===== config.mk =====
export PLATFORM = ihp-sg13g2
export DESIGN_NAME = truth_table_sweeper
export DESIGN_NICKNAME = d
export VERILOG_FILES = /design/src/rtl/tt_sweep_pkg.sv /design/src/rtl/truth_table_sweeper_vote.sv /design/src/rtl/truth_table_sweeper.sv
export SDC_FILE = /design/constraint.sdc
export NUM_CORES = 1
export LEC_CHECK = 0
export ABC_AREA = 1
export BUFFER_PORTS_ARGS = -buffer_cell sg13g2_buf_2
export CAP_MARGIN = 5
export CORE_ASPECT_RATIO = 0.7
export CORE_MARGIN = 30
export CORE_UTILIZATION = 39
export DETAILED_ROUTE_END_ITERATION = 10
export PLACE_DENSITY = 0.59
export SYNTH_ARGS = -nofsm -noshare
export SYNTH_HDL_FRONTEND = slang
export SYNTH_SLANG_ARGS = --single-unit

===== constraint.sdc =====
create_clock -name clk -period 2.2 [get_ports clk]
set_input_delay 0.22 -clock clk [delete_from_list [all_inputs] [get_ports clk]]
set_output_delay 0.22 -clock clk [all_outputs]
set_load 0.05 [all_outputs]

===== src/rtl/tt_sweep_pkg.sv =====
// Shared types and sizing helpers for the truth-table sweeper and its sample voter.
package tt_sweep_pkg;

  localparam int N_INPUTS = 3;
  localparam int TT_WIDTH = 8;

  typedef enum logic [2:0] {
    IDLE,
    SETTLE,
    SAMPLE,
    COMMIT,
    DONE
  } state_e;

  // Bits needed to hold a count from 0 up to n inclusive, never less than 1.
  function automatic int cnt_width(input int n);
    return (n < 2) ? 1 : $clog2(n + 1);
  endfunction

endpackage


===== src/rtl/truth_table_sweeper_vote.sv =====
// Ones-counter over a burst of samples with a majority decision on the count.
module sample_vote
  import tt_sweep_pkg::*;
#(
  parameter int SAMPLES = 3
) (
  input  logic clk,
  input  logic rst,
  input  logic clear,
  input  logic en,
  input  logic bit_in,
  output logic vote
);

  localparam int OW = cnt_width(SAMPLES);

  logic [OW-1:0] ones_q;
  logic [OW-1:0] ones_d;

  always_comb begin
    ones_d = ones_q;
    if (clear) begin
      ones_d = '0;
    end else if (en && bit_in) begin
      ones_d = ones_q + OW'(1);
    end
  end

  always_ff @(posedge clk) begin
    if (rst) begin
      ones_q <= '0;
    end else begin
      ones_q <= ones_d;
    end
  end

  assign vote = (ones_q > OW'(SAMPLES / 2));

endmodule


===== src/rtl/truth_table_sweeper.sv =====
// Walks a 3-input gate through all 8 vectors, majority-samples its output and
// assembles the observed truth table for comparison against a reference.
module truth_table_sweeper
  import tt_sweep_pkg::*;
#(
  parameter int                  SETTLE_CYCLES = 4,
  parameter int                  SAMPLES       = 3,
  parameter logic [TT_WIDTH-1:0] EXPECTED      = 8'hA5
) (
  input  logic                clk,
  input  logic                rst,
  input  logic                start,
  input  logic                abort,
  input  logic                dut_out,
  output logic                in1,
  output logic                in2,
  output logic                in3,
  output logic                busy,
  output logic                done,
  output logic [TT_WIDTH-1:0] table_word,
  output logic                match
);

  localparam int SW = cnt_width(SETTLE_CYCLES);
  localparam int CW = cnt_width(SAMPLES);
  localparam logic [SW-1:0] SETTLE_LOAD = (SETTLE_CYCLES > 0) ? SW'(SETTLE_CYCLES - 1) : '0;
  localparam logic [CW-1:0] SAMPLE_LOAD = CW'(SAMPLES - 1);
  localparam logic [N_INPUTS-1:0] LAST_VECTOR = N_INPUTS'(TT_WIDTH - 1);
  localparam state_e FIRST_WAIT = (SETTLE_CYCLES == 0) ? SAMPLE : SETTLE;

  state_e                state_q, state_d;
  logic [N_INPUTS-1:0]   vector_q, vector_d;
  logic [SW-1:0]         settle_q, settle_d;
  logic [CW-1:0]         samp_q, samp_d;
  logic [TT_WIDTH-1:0]   table_q, table_d;
  logic                  match_q, match_d;
  logic                  vote;
  logic                  in_flight;

  assign in_flight = (state_q == SETTLE) || (state_q == SAMPLE) || (state_q == COMMIT);

  sample_vote #(
    .SAMPLES(SAMPLES)
  ) u_vote (
    .clk   (clk),
    .rst   (rst),
    .clear ((state_q == IDLE) || (state_q == COMMIT)),
    .en    (state_q == SAMPLE),
    .bit_in(dut_out),
    .vote  (vote)
  );

  always_comb begin
    state_d  = state_q;
    vector_d = vector_q;
    settle_d = settle_q;
    samp_d   = samp_q;
    table_d  = table_q;
    match_d  = match_q;

    case (state_q)
      IDLE: begin
        if (start && !abort) begin
          vector_d = '0;
          table_d  = '0;
          match_d  = 1'b0;
          settle_d = SETTLE_LOAD;
          samp_d   = SAMPLE_LOAD;
          state_d  = FIRST_WAIT;
        end
      end
      SETTLE: begin
        if (settle_q == '0) begin
          samp_d  = SAMPLE_LOAD;
          state_d = SAMPLE;
        end else begin
          settle_d = settle_q - SW'(1);
        end
      end
      SAMPLE: begin
        if (samp_q == '0) begin
          state_d = COMMIT;
        end else begin
          samp_d = samp_q - CW'(1);
        end
      end
      COMMIT: begin
        table_d[vector_q] = vote;
        if (vector_q != LAST_VECTOR) begin
          vector_d = vector_q + N_INPUTS'(1);
          settle_d = SETTLE_LOAD;
          samp_d   = SAMPLE_LOAD;
          state_d  = FIRST_WAIT;
        end else begin
          match_d = (table_d == EXPECTED);
          state_d = DONE;
        end
      end
      DONE: begin
        state_d = IDLE;
      end
      default: begin
        state_d = IDLE;
      end
    endcase

    // Abort overrides whatever the sweep was about to do, including a pending commit.
    if (abort && in_flight) begin
      state_d  = IDLE;
      vector_d = vector_q;
      table_d  = table_q;
      match_d  = 1'b0;
    end
  end

  always_ff @(posedge clk) begin
    if (rst) begin
      state_q  <= IDLE;
      vector_q <= '0;
      settle_q <= '0;
      samp_q   <= '0;
      table_q  <= '0;
      match_q  <= 1'b0;
    end else begin
      state_q  <= state_d;
      vector_q <= vector_d;
      settle_q <= settle_d;
      samp_q   <= samp_d;
      table_q  <= table_d;
      match_q  <= match_d;
    end
  end

  assign {in1, in2, in3} = (state_q == IDLE) ? '0 : vector_q;
  assign busy            = in_flight;
  assign done            = (state_q == DONE);
  assign table_word      = table_q;
  assign match           = match_q;

endmodule


==> results.ini, run 1 <==
[global_route]
grt_max_degree=9
grt_pass1_vias=1364
antenna_found_initial=0
grt_pass1_wl_mm=7.83
track_usage_pct=3.56
grt-ovfl-total=0

[min_path]
hold_class=input port to flop
whs_path_depth=2
min_to=samp_q[0]
worstHoldStart=rst

[timing]
post-route-period-util_pct=58.8
skew_ps=4.40
layout_min_cycle_time_ps=1290
hold_viol=0
grt_setup_unrepaired=no
fin_ws_ps=907
fanout_violations=0
max_slew.worst_pin.slew_ps=272
fmax_ghz=0.774
setup_tns_ps=0
relSlewSlack_pct=89.2
slew_violations=0
finalSetupViolations=0

[power_and_ir_drop]
seqPwrFrac_pct=57.3
clkPwrFrac_pct=16.0
power.switching_uw=321
p_comb_share_pct=26.6
leakagePower_nw=207
sw_frac_of_total_pct=28.8
total_power_mw=1.11
p_int_uw=792
ir_drop_v=0.00322
p_per_area_nw_per_um2=388

[place]
place_inst=232
io_buffer_count=18
gp_congestion=0.504
place_worst_setup_slack_ps=937
hpwl_mm=4.07

[routing]
wl_mm=4.93
vias=1301
drt_first_pass_iters=4
final_antenna_net_count=0
wl_metal2_mm=2.32
wl_metal4_um=115
routed-wl-metal3_mm=2.50
drt-initial-drc-count=69
wl_per_cell_um=20.6
drcViolationCount=0
viasPerCell=5.44

[floorplan]
taps=0
core_um2=6110
num_rows=17
die_h_um=127
initial_utilization_pct=40.9
pin_count=19
die_w_um=156
die-area_um2=19800

[synthesis]
netlist_area_um2=2500
synthFlopType=dfrbpq_1
yosysMostFrequentCell=nand2_1
yosys.area.top_type=dfrbpq_1
synth_commonest_cells=45 x nand2_1, 24 x nand3_1, 22 x dfrbpq_1
synthCells=192
synthDistinctLibCells=26
avgSynthCellArea_um2=13.0
yosysSeqAreaShare_pct=43.1
yosysTopAreaCellShare_pct=43.1
synthTopCellsByArea=dfrbpq_1 43%, nand2_1 13%, nand3_1 8.7%, a21oi_1 6.2%, nor2_1 5.2%
yosysWarnings=1
ys_ff_latch=22

[clock_network]
clk_path_buf_depth=2
root_buffer=buf_4
htreeDepth=2
postCtsSetupRepairBufs=0
ctsHoldBuffers=0
cts_tree=built
clkSlewWorstSetupHoldPaths_ps=50
clkLatencyLatePin_ps=190
cts_made_buffers=5
clock_sinks=22
cts_resized=0

[final_layout]
area_growth_pct=14.7
instances_no_fill=239
drive_gt1_share_pct=13.8
fin_nets=244
antenna_cells=0

[setup_path]
worstPathRequired_ps=2280
r2r-end=samp_q[0]
crit_arrival_ps=1370
ff2ff_path_depth=7
start_kind=flop
path_max_fanout=6
end_kind=flop
r2r_slack_ps=910
r2r-start=vector_q[2]
criticalPathCategory=flop to flop

[run_status]
status=finished, final reports clean

[flow_run]
cap_violations=0

## worst max path at each step
stage / from / endpoint / slack [ps] / cells after the start
3_5_place_dp: vector_q[2] / samp_q[1] / 940 / 8
3_3_place_gp: vector_q[2] / samp_q[0] / 880 / 7
4_1_cts: vector_q[2] / samp_q[1] / 920 / 8
5_1_grt: state_q[1] / table_word[5] / 800 / 7
2_1_floorplan: state_q[0] / vector_q[2] / 960 / 7
6_report: vector_q[2] / samp_q[0] / 910 / 7
## layout by cell type, fill, tap and decap left out, drive strengths merged
| master | Yosys | layout |
|---|---|---|
| a21oi | 18 | 18 |
| and2 | 1 | 1 |
| and3 | 1 | 1 |
| buf | 4 | 28 |
| dfrbpq | 22 | 22 |
| inv | 23 | 25 |
| nand2 | 47 | 47 |
| nand2b | 6 | 6 |
| nand3 | 24 | 24 |
| nand3b | 2 | 2 |
| nand4 | 2 | 2 |
| nor2 | 20 | 20 |
| nor2b | 5 | 5 |
| nor3 | 9 | 9 |
| o21ai | 6 | 6 |
| or2 | 1 | 1 |
| tiehi | 1 | 22 |
## power groups by stage
stage                     Sequential [mW]  Clock (mW)  Combinational, mW
final                               0.638       0.178              0.296
after floorplan                     0.645           0              0.227
after global routing                0.642       0.200              0.337
after CTS                           0.637       0.187              0.296
after detailed placement            0.645           0              0.295
after global placement              0.645           0              0.297
## routing by layer
metal   track usage, %  vias to the layer above  part of all wire (%)
Metal5               0                        -                     0
Metal4               0                        0                   2.3
Metal3            6.64                       30                    51
Metal2            7.68                      561                    47
Metal1               -                      710                     -
## cell type report
| class | count | area [um2] |
|---|---|---|
| Fill cell | 396 | 3240 |
| Clock inverter | 2 | 10.9 |
| Tie cell | 22 | 160 |
| Timing Repair Buffer | 23 | 200 |
| Sequential cell | 22 | 1080 |
| Clock buffer | 5 | 72.6 |
| Multi-Input combinational cell | 142 | 1210 |
| Inverter | 23 | 134 |
## logic make-up (layout without fill, tap and decap cells)
family	count (synthesis)	count (layout)	synth area share [%]
compound gates	24	24	8.93
flops	22	22	43.1
simple gates	118	118	39.6
buf+inv	27	53	8.13
other cells	1	22	0.290
## worst max-delay path, cell delays in order (launching register included)
cell and delay [ps]:
dfrbpq_1 250, buf_1 160, nand3_1 220, nor2_2 170, nor2_2 90, nor2b_2 110, nand2b_1 100, a21oi_2 70
## stage by stage
stage / cell area (um2) / utilization, % / hold slack, ps
3_5_place_dp: 2780 / 45.6 / 273
4_1_cts: 2870 / 46.9 / 190
2_1_floorplan: 2650 / - / 253
5_1_grt: 2870 / 46.9 / 203
6_report: 2870 / 46.9 / 197
3_3_place_gp: 2780 / 45.6 / 273
## state kept, by name, indices dropped and copies added (netlist names)
| register | flops |
|---|---|
| state_q | 3 |
| u_vote.ones_q | 2 |
| vector_q | 3 |
| settle_q | 3 |
| samp_q | 2 |
| match | 1 |
| table_word | 8 |
Note: power is estimated with default switching activity, not from simulation.
==> inputs of run 2 (changes only) <==
- PLACE_DENSITY: 0.59 -> 0.61
- clock period: 2.2 -> 1.15 ns (I/O delays scaled with it)
==> results.ini, run 2 (synthesis gave the netlist of run 1 again) <==
[run_status]
status=finished, final reports clean  ; unchanged

[final_layout]
area_growth_pct=20.8  ; was 14.7%
fin_nets=261  ; was 244
fin_util_pct=49.4  ; was 46.9%
drive_gt1_share_pct=16.8  ; was 13.8%
final_common_cell=nand2_1  ; unchanged
fillCellCount=383  ; was 396
mostFrequentLayoutCells=45 x nand2_1, 24 x nand3_1, 22 x tiehi  ; was 45 x nand2_1, 24 x nand3_1, 22 x inv_1, 22 x dfrbpq_1, 22 x tiehi
design_area_um2=3020  ; was 2870 um2
instances_no_fill=256  ; was 239
antenna_cells=0  ; unchanged
largest_reg_flops=8  ; unchanged

[flow_run]
cap_violations=0  ; unchanged

[power_and_ir_drop]
total_power_mw=2.17  ; was 1.11 mW
p_per_area_nw_per_um2=720  ; was 388 nW/um2
leakagePower_nw=202  ; was 207 nW
ir_drop_v=0.00858  ; was 0.00322 V

[routing]
final_antenna_net_count=0  ; unchanged
drcViolationCount=0  ; unchanged
drt_first_pass_iters=4  ; unchanged
viasPerCell=5.11  ; was 5.44
drt-initial-drc-count=45  ; was 69
wl_mm=5.02  ; was 4.93 mm
wl_per_cell_um=19.6  ; was 20.6 um
vias=1307  ; was 1301

[floorplan]
core_um2=6110  ; unchanged
taps=0  ; unchanged
die_h_um=127  ; unchanged
pin_count=19  ; unchanged
die_w_um=156  ; unchanged
num_rows=17  ; unchanged
initial_utilization_pct=40.9  ; unchanged
die-area_um2=19800  ; unchanged

[setup_path]
path_max_fanout=8  ; was 6
worstPathRequired_ps=1220  ; was 2280 ps
crit_arrival_ps=1130  ; was 1370 ps
end_kind=flop  ; unchanged
start_kind=flop  ; unchanged
criticalPathCategory=flop to flop  ; unchanged
r2r_slack_ps=90  ; was 910 ps

[clock_network]
clkLatencyLatePin_ps=200  ; was 190 ps
htreeDepth=2  ; unchanged
cts_made_buffers=5  ; unchanged
clock_sinks=22  ; unchanged
clk_path_buf_depth=2  ; unchanged
cts_tree=built  ; unchanged
ctsHoldBuffers=0  ; unchanged
clkSlewWorstSetupHoldPaths_ps=50  ; about the same
root_buffer=buf_4  ; unchanged

[timing]
fanout_violations=0  ; unchanged
layout_min_cycle_time_ps=1060  ; was 1290 ps
finalSetupViolations=0  ; unchanged
grt_setup_unrepaired=yes  ; was no
post-route-period-util_pct=91.8  ; was 58.8%
hold_viol=0  ; unchanged
relSlewSlack_pct=92.2  ; was 89.2%
max_slew.worst_pin.slew_ps=196  ; was 272 ps
slew_violations=0  ; unchanged
skew_ps=6.64  ; was 4.40 ps
fmax_ghz=0.948  ; was 0.774 GHz
fin_ws_ps=94.6  ; was 907 ps

[place]
io_buffer_count=18  ; unchanged
place_area_um2=2870  ; was 2780 um2
hpwl_mm=4.10  ; was 4.07 mm
place_worst_setup_slack_ps=34.5  ; was 937 ps
gp_congestion=0.478  ; was 0.504
place_inst=243  ; was 232

[min_path]
hold_class=input port to flop  ; unchanged

[global_route]
track_usage_pct=3.64  ; was 3.56%
grt_max_degree=9  ; unchanged
grt_pass1_vias=1379  ; was 1364
antenna_found_initial=0  ; unchanged
grt_pass1_wl_mm=8.01  ; was 7.83 mm
grt-ovfl-total=0  ; unchanged

-- run 2: per-stage QoR --
stage               hold WS (ps)  setup TNS (ps)
global placement             272               0
global route                 107           -18.3
floorplan                    173               0
finish                       110               0
detailed placement           271               0
CTS                          106               0
-- run 2: repair_timing --
item	4_1_cts	5_1_grt
endpoints found under the setup margin	0	22
resized for setup	0	8
setup buffers	0	6
-- run 2: final cells by class --
cell class                      count  area [um2]  share of cell area [%]
Multi-Input combinational cell    142        1220                    40.4
Inverter                           23         138                    4.57
Clock inverter                      2        10.9                   0.361
Clock buffer                        5        72.6                    2.40
Tie cell                           22         160                    5.29
Timing Repair Buffer               40         330                    10.9
Sequential cell                    22        1090                    36.0
-- run 2: where the power goes --
| part | internal, mW | switching, mW |
|---|---|---|
| logic | 0.216 | 0.390 |
| clock network | 0.166 | 0.179 |
| registers | 1.17 | 0.0569 |
-- run 2: path summary, 6_finish.rpt --
check,from,to,depth (start not counted)
max,state_q[2],table_word[7],7
min,rst,samp_q[0],2
max reg2reg,state_q[2],table_word[7],7
min reg2reg,settle_q[2],settle_q[2],2
-- run 2: layer usage --
| metal | vias up | track usage [%] | wire length, um |
|---|---|---|---|
| Metal1 | 744 | - | - |
| Metal2 | 551 | 8.14 | 2480 |
| Metal3 | 12 | 6.57 | 2440 |
| Metal4 | 0 | 0 | 97 |
| Metal5 | - | 0 | 0 |
-- run 2: worst max-delay path, cell delays in order (launching register included) --
cell      delay [ps]
dfrbpq_2         230
inv_4             30
nand3_1          170
nand2_1          120
nand2_2          150
buf_1            140
nand2_1           40
a21oi_1           50
==> inputs of run 3 (changes only) <==
- CTS_BUF_LIST: not set -> sg13g2_buf_4 sg13g2_buf_8
- GPL_TIMING_DRIVEN: not set -> 0
==> results.ini, run 3 (synthesis gave the netlist of run 1 again) <==
[min_path]
whs_path_depth=2  ; unchanged
worstHoldStart=rst  ; unchanged
hold_class=input port to flop  ; unchanged
min_to=settle_q[2]  ; was samp_q[0]

[timing]
hold_viol=0  ; unchanged
whs_ps=68.8  ; was 110 ps
finalSetupViolations=0  ; unchanged
layout_min_cycle_time_ps=1090  ; was 1060 ps
fanout_violations=0  ; unchanged
max_slew.worst_pin.slew_ps=206  ; was 196 ps
setup_tns_ps=0  ; unchanged
fmax_ghz=0.920  ; was 0.948 GHz
slew_violations=0  ; unchanged
skew_ps=2.76  ; was 6.64 ps
fin_ws_ps=63.5  ; was 94.6 ps
relSlewSlack_pct=91.8  ; was 92.2%
post-route-period-util_pct=94.5  ; was 91.8%

[routing]
wl_metal4_um=56  ; was 97 um
wl_per_cell_um=19.5  ; was 19.6 um
final_antenna_net_count=0  ; unchanged
drt_first_pass_iters=4  ; unchanged
viasPerCell=5.26  ; was 5.11
drt-initial-drc-count=36  ; was 45
wl_mm=4.98  ; was 5.02 mm
drcViolationCount=0  ; unchanged
wl_metal2_mm=2.55  ; was 2.48 mm
routed-wl-metal3_mm=2.38  ; was 2.44 mm
vias=1347  ; was 1307

[place]
place_inst=236  ; was 243
io_buffer_count=18  ; unchanged
place_area_um2=2860  ; was 2870 um2
place_worst_setup_slack_ps=-145  ; was 34.5 ps
hpwl_mm=3.87  ; was 4.10 mm
gp_congestion=0.476  ; was 0.478

[clock_network]
root_buffer=buf_4  ; unchanged
clkLatencyLatePin_ps=190  ; was 200 ps
cts_made_buffers=5  ; unchanged
clock_sinks=22  ; unchanged
clk_path_buf_depth=2  ; unchanged
htreeDepth=2  ; unchanged
ctsHoldBuffers=0  ; unchanged
cts_tree=built  ; unchanged
clkSlewWorstSetupHoldPaths_ps=50  ; about the same

[final_layout]
final_common_cell=nand2_1  ; unchanged
fin_util_pct=51.9  ; was 49.4%
fin_nets=261  ; unchanged
instances_no_fill=256  ; unchanged
antenna_cells=0  ; unchanged
design_area_um2=3170  ; was 3020 um2
drive_gt1_share_pct=26.6  ; was 16.8%
area_growth_pct=26.9  ; was 20.8%
mostFrequentLayoutCells=36 x nand2_1, 24 x nand3_1, 22 x tiehi  ; was 45 x nand2_1, 24 x nand3_1, 22 x tiehi
largest_reg_flops=8  ; unchanged

[setup_path]
end_kind=flop  ; unchanged
cpLargestDelayFamily=simple AND/OR/NAND/NOR gates  ; unchanged
worstPathRequired_ps=1230  ; was 1220 ps
path_buf_inv=2  ; unchanged
cpPeakStageDelay_ps=220  ; was 230 ps
crit_arrival_ps=1160  ; was 1130 ps
start_kind=flop  ; unchanged
r2r_slack_ps=60  ; was 90 ps
slowest_stage=dfrbpq_1  ; was dfrbpq_2
ff2ff_path_depth=8  ; was 7
criticalPathCategory=flop to flop  ; unchanged
r2r-start=vector_q[2]  ; was state_q[2]
path_max_fanout=8  ; unchanged
crit_chain=buf_8 -> nand3_1 -> buf_4 -> nor2_2 -> nor2_2 -> nor2b_2 -> nand3_1 -> a21oi_2  ; was inv_4 -> nand3_1 -> nand2_1 -> nand2_2 -> buf_1 -> nand2_1 -> a21oi_1
r2r-end=samp_q[0]  ; was table_word[7]

[power_and_ir_drop]
ir_drop_v=0.00744  ; was 0.00858 V
p_per_area_nw_per_um2=712  ; was 720 nW/um2
total_power_mw=2.26  ; was 2.17 mW
leakagePower_nw=197  ; was 202 nW

[global_route]
track_usage_pct=3.49  ; was 3.64%
grt-ovfl-total=0  ; unchanged
antenna_found_initial=0  ; unchanged
grt_pass1_wl_mm=7.67  ; was 8.01 mm
grt_max_degree=9  ; unchanged
grt_pass1_vias=1355  ; was 1379

[floorplan]
taps=0  ; unchanged
die_w_um=156  ; unchanged
die-area_um2=19800  ; unchanged
die_h_um=127  ; unchanged
initial_utilization_pct=40.9  ; unchanged
core_um2=6110  ; unchanged
pin_count=19  ; unchanged
num_rows=17  ; unchanged

[run_status]
status=finished, final reports clean  ; unchanged

[flow_run]
cap_violations=0  ; unchanged

run 3: cell types whose count changed in the layout (fill, tap and decap cells not counted), moves of 2 or more:
| cell | previous run | this run |
|---|---|---|
| buf_1 | 21 | 11 |
| nand2_2 | 2 | 11 |
| buf_8 | 0 | 3 |
| nor2_2 | 3 | 7 |
| nand2_1 | 45 | 36 |
| buf_4 | 6 | 11 |
| nor2_1 | 17 | 13 |
| buf_2 | 18 | 20 |
run 3: worst max path at each step:
stage | start | to | cells past startpoint
2_1_floorplan | state_q[0] | vector_q[2] | 7
3_3_place_gp | state_q[1] | table_word[4] | 4
4_1_cts | state_q[1] | vector_q[1] | 7
3_5_place_dp | vector_q[2] | samp_q[0] | 8
6_report | vector_q[2] | samp_q[0] | 8
5_1_grt | vector_q[2] | match | 10
run 3: layout make-up:
type	instances	area [um2]
Buffer	2	21.8
Clock buffer	5	72.6
Clock inverter	2	10.9
Fill cell	372	2940
Inverter	23	142
Multi-Input combinational cell	142	1280
Sequential cell	22	1090
Tie cell	22	160
Timing Repair Buffer	38	397
run 3: report_power, final:
group | internal, mW | total [mW] | switching, mW
registers | 1.17 | 1.23 | 0.0598
logic | 0.271 | 0.692 | 0.421
clock network | 0.166 | 0.339 | 0.174
total | 1.60 | 2.26 | 0.654
run 3: timing repair:
item,in CTS,in global routing
setup buffers,6,11
pin swaps,4,14
resized for setup,9,27
endpoints found under the setup margin,15,17
run 3: routing by layer:
metal   part of all wire (%)  global-route usage [%]  up-vias
Metal1                     -                       -      749
Metal2                    51                    7.75      587
Metal3                    48                    6.34       11
Metal4                   1.1                       0        0
Metal5                     0                       0        -
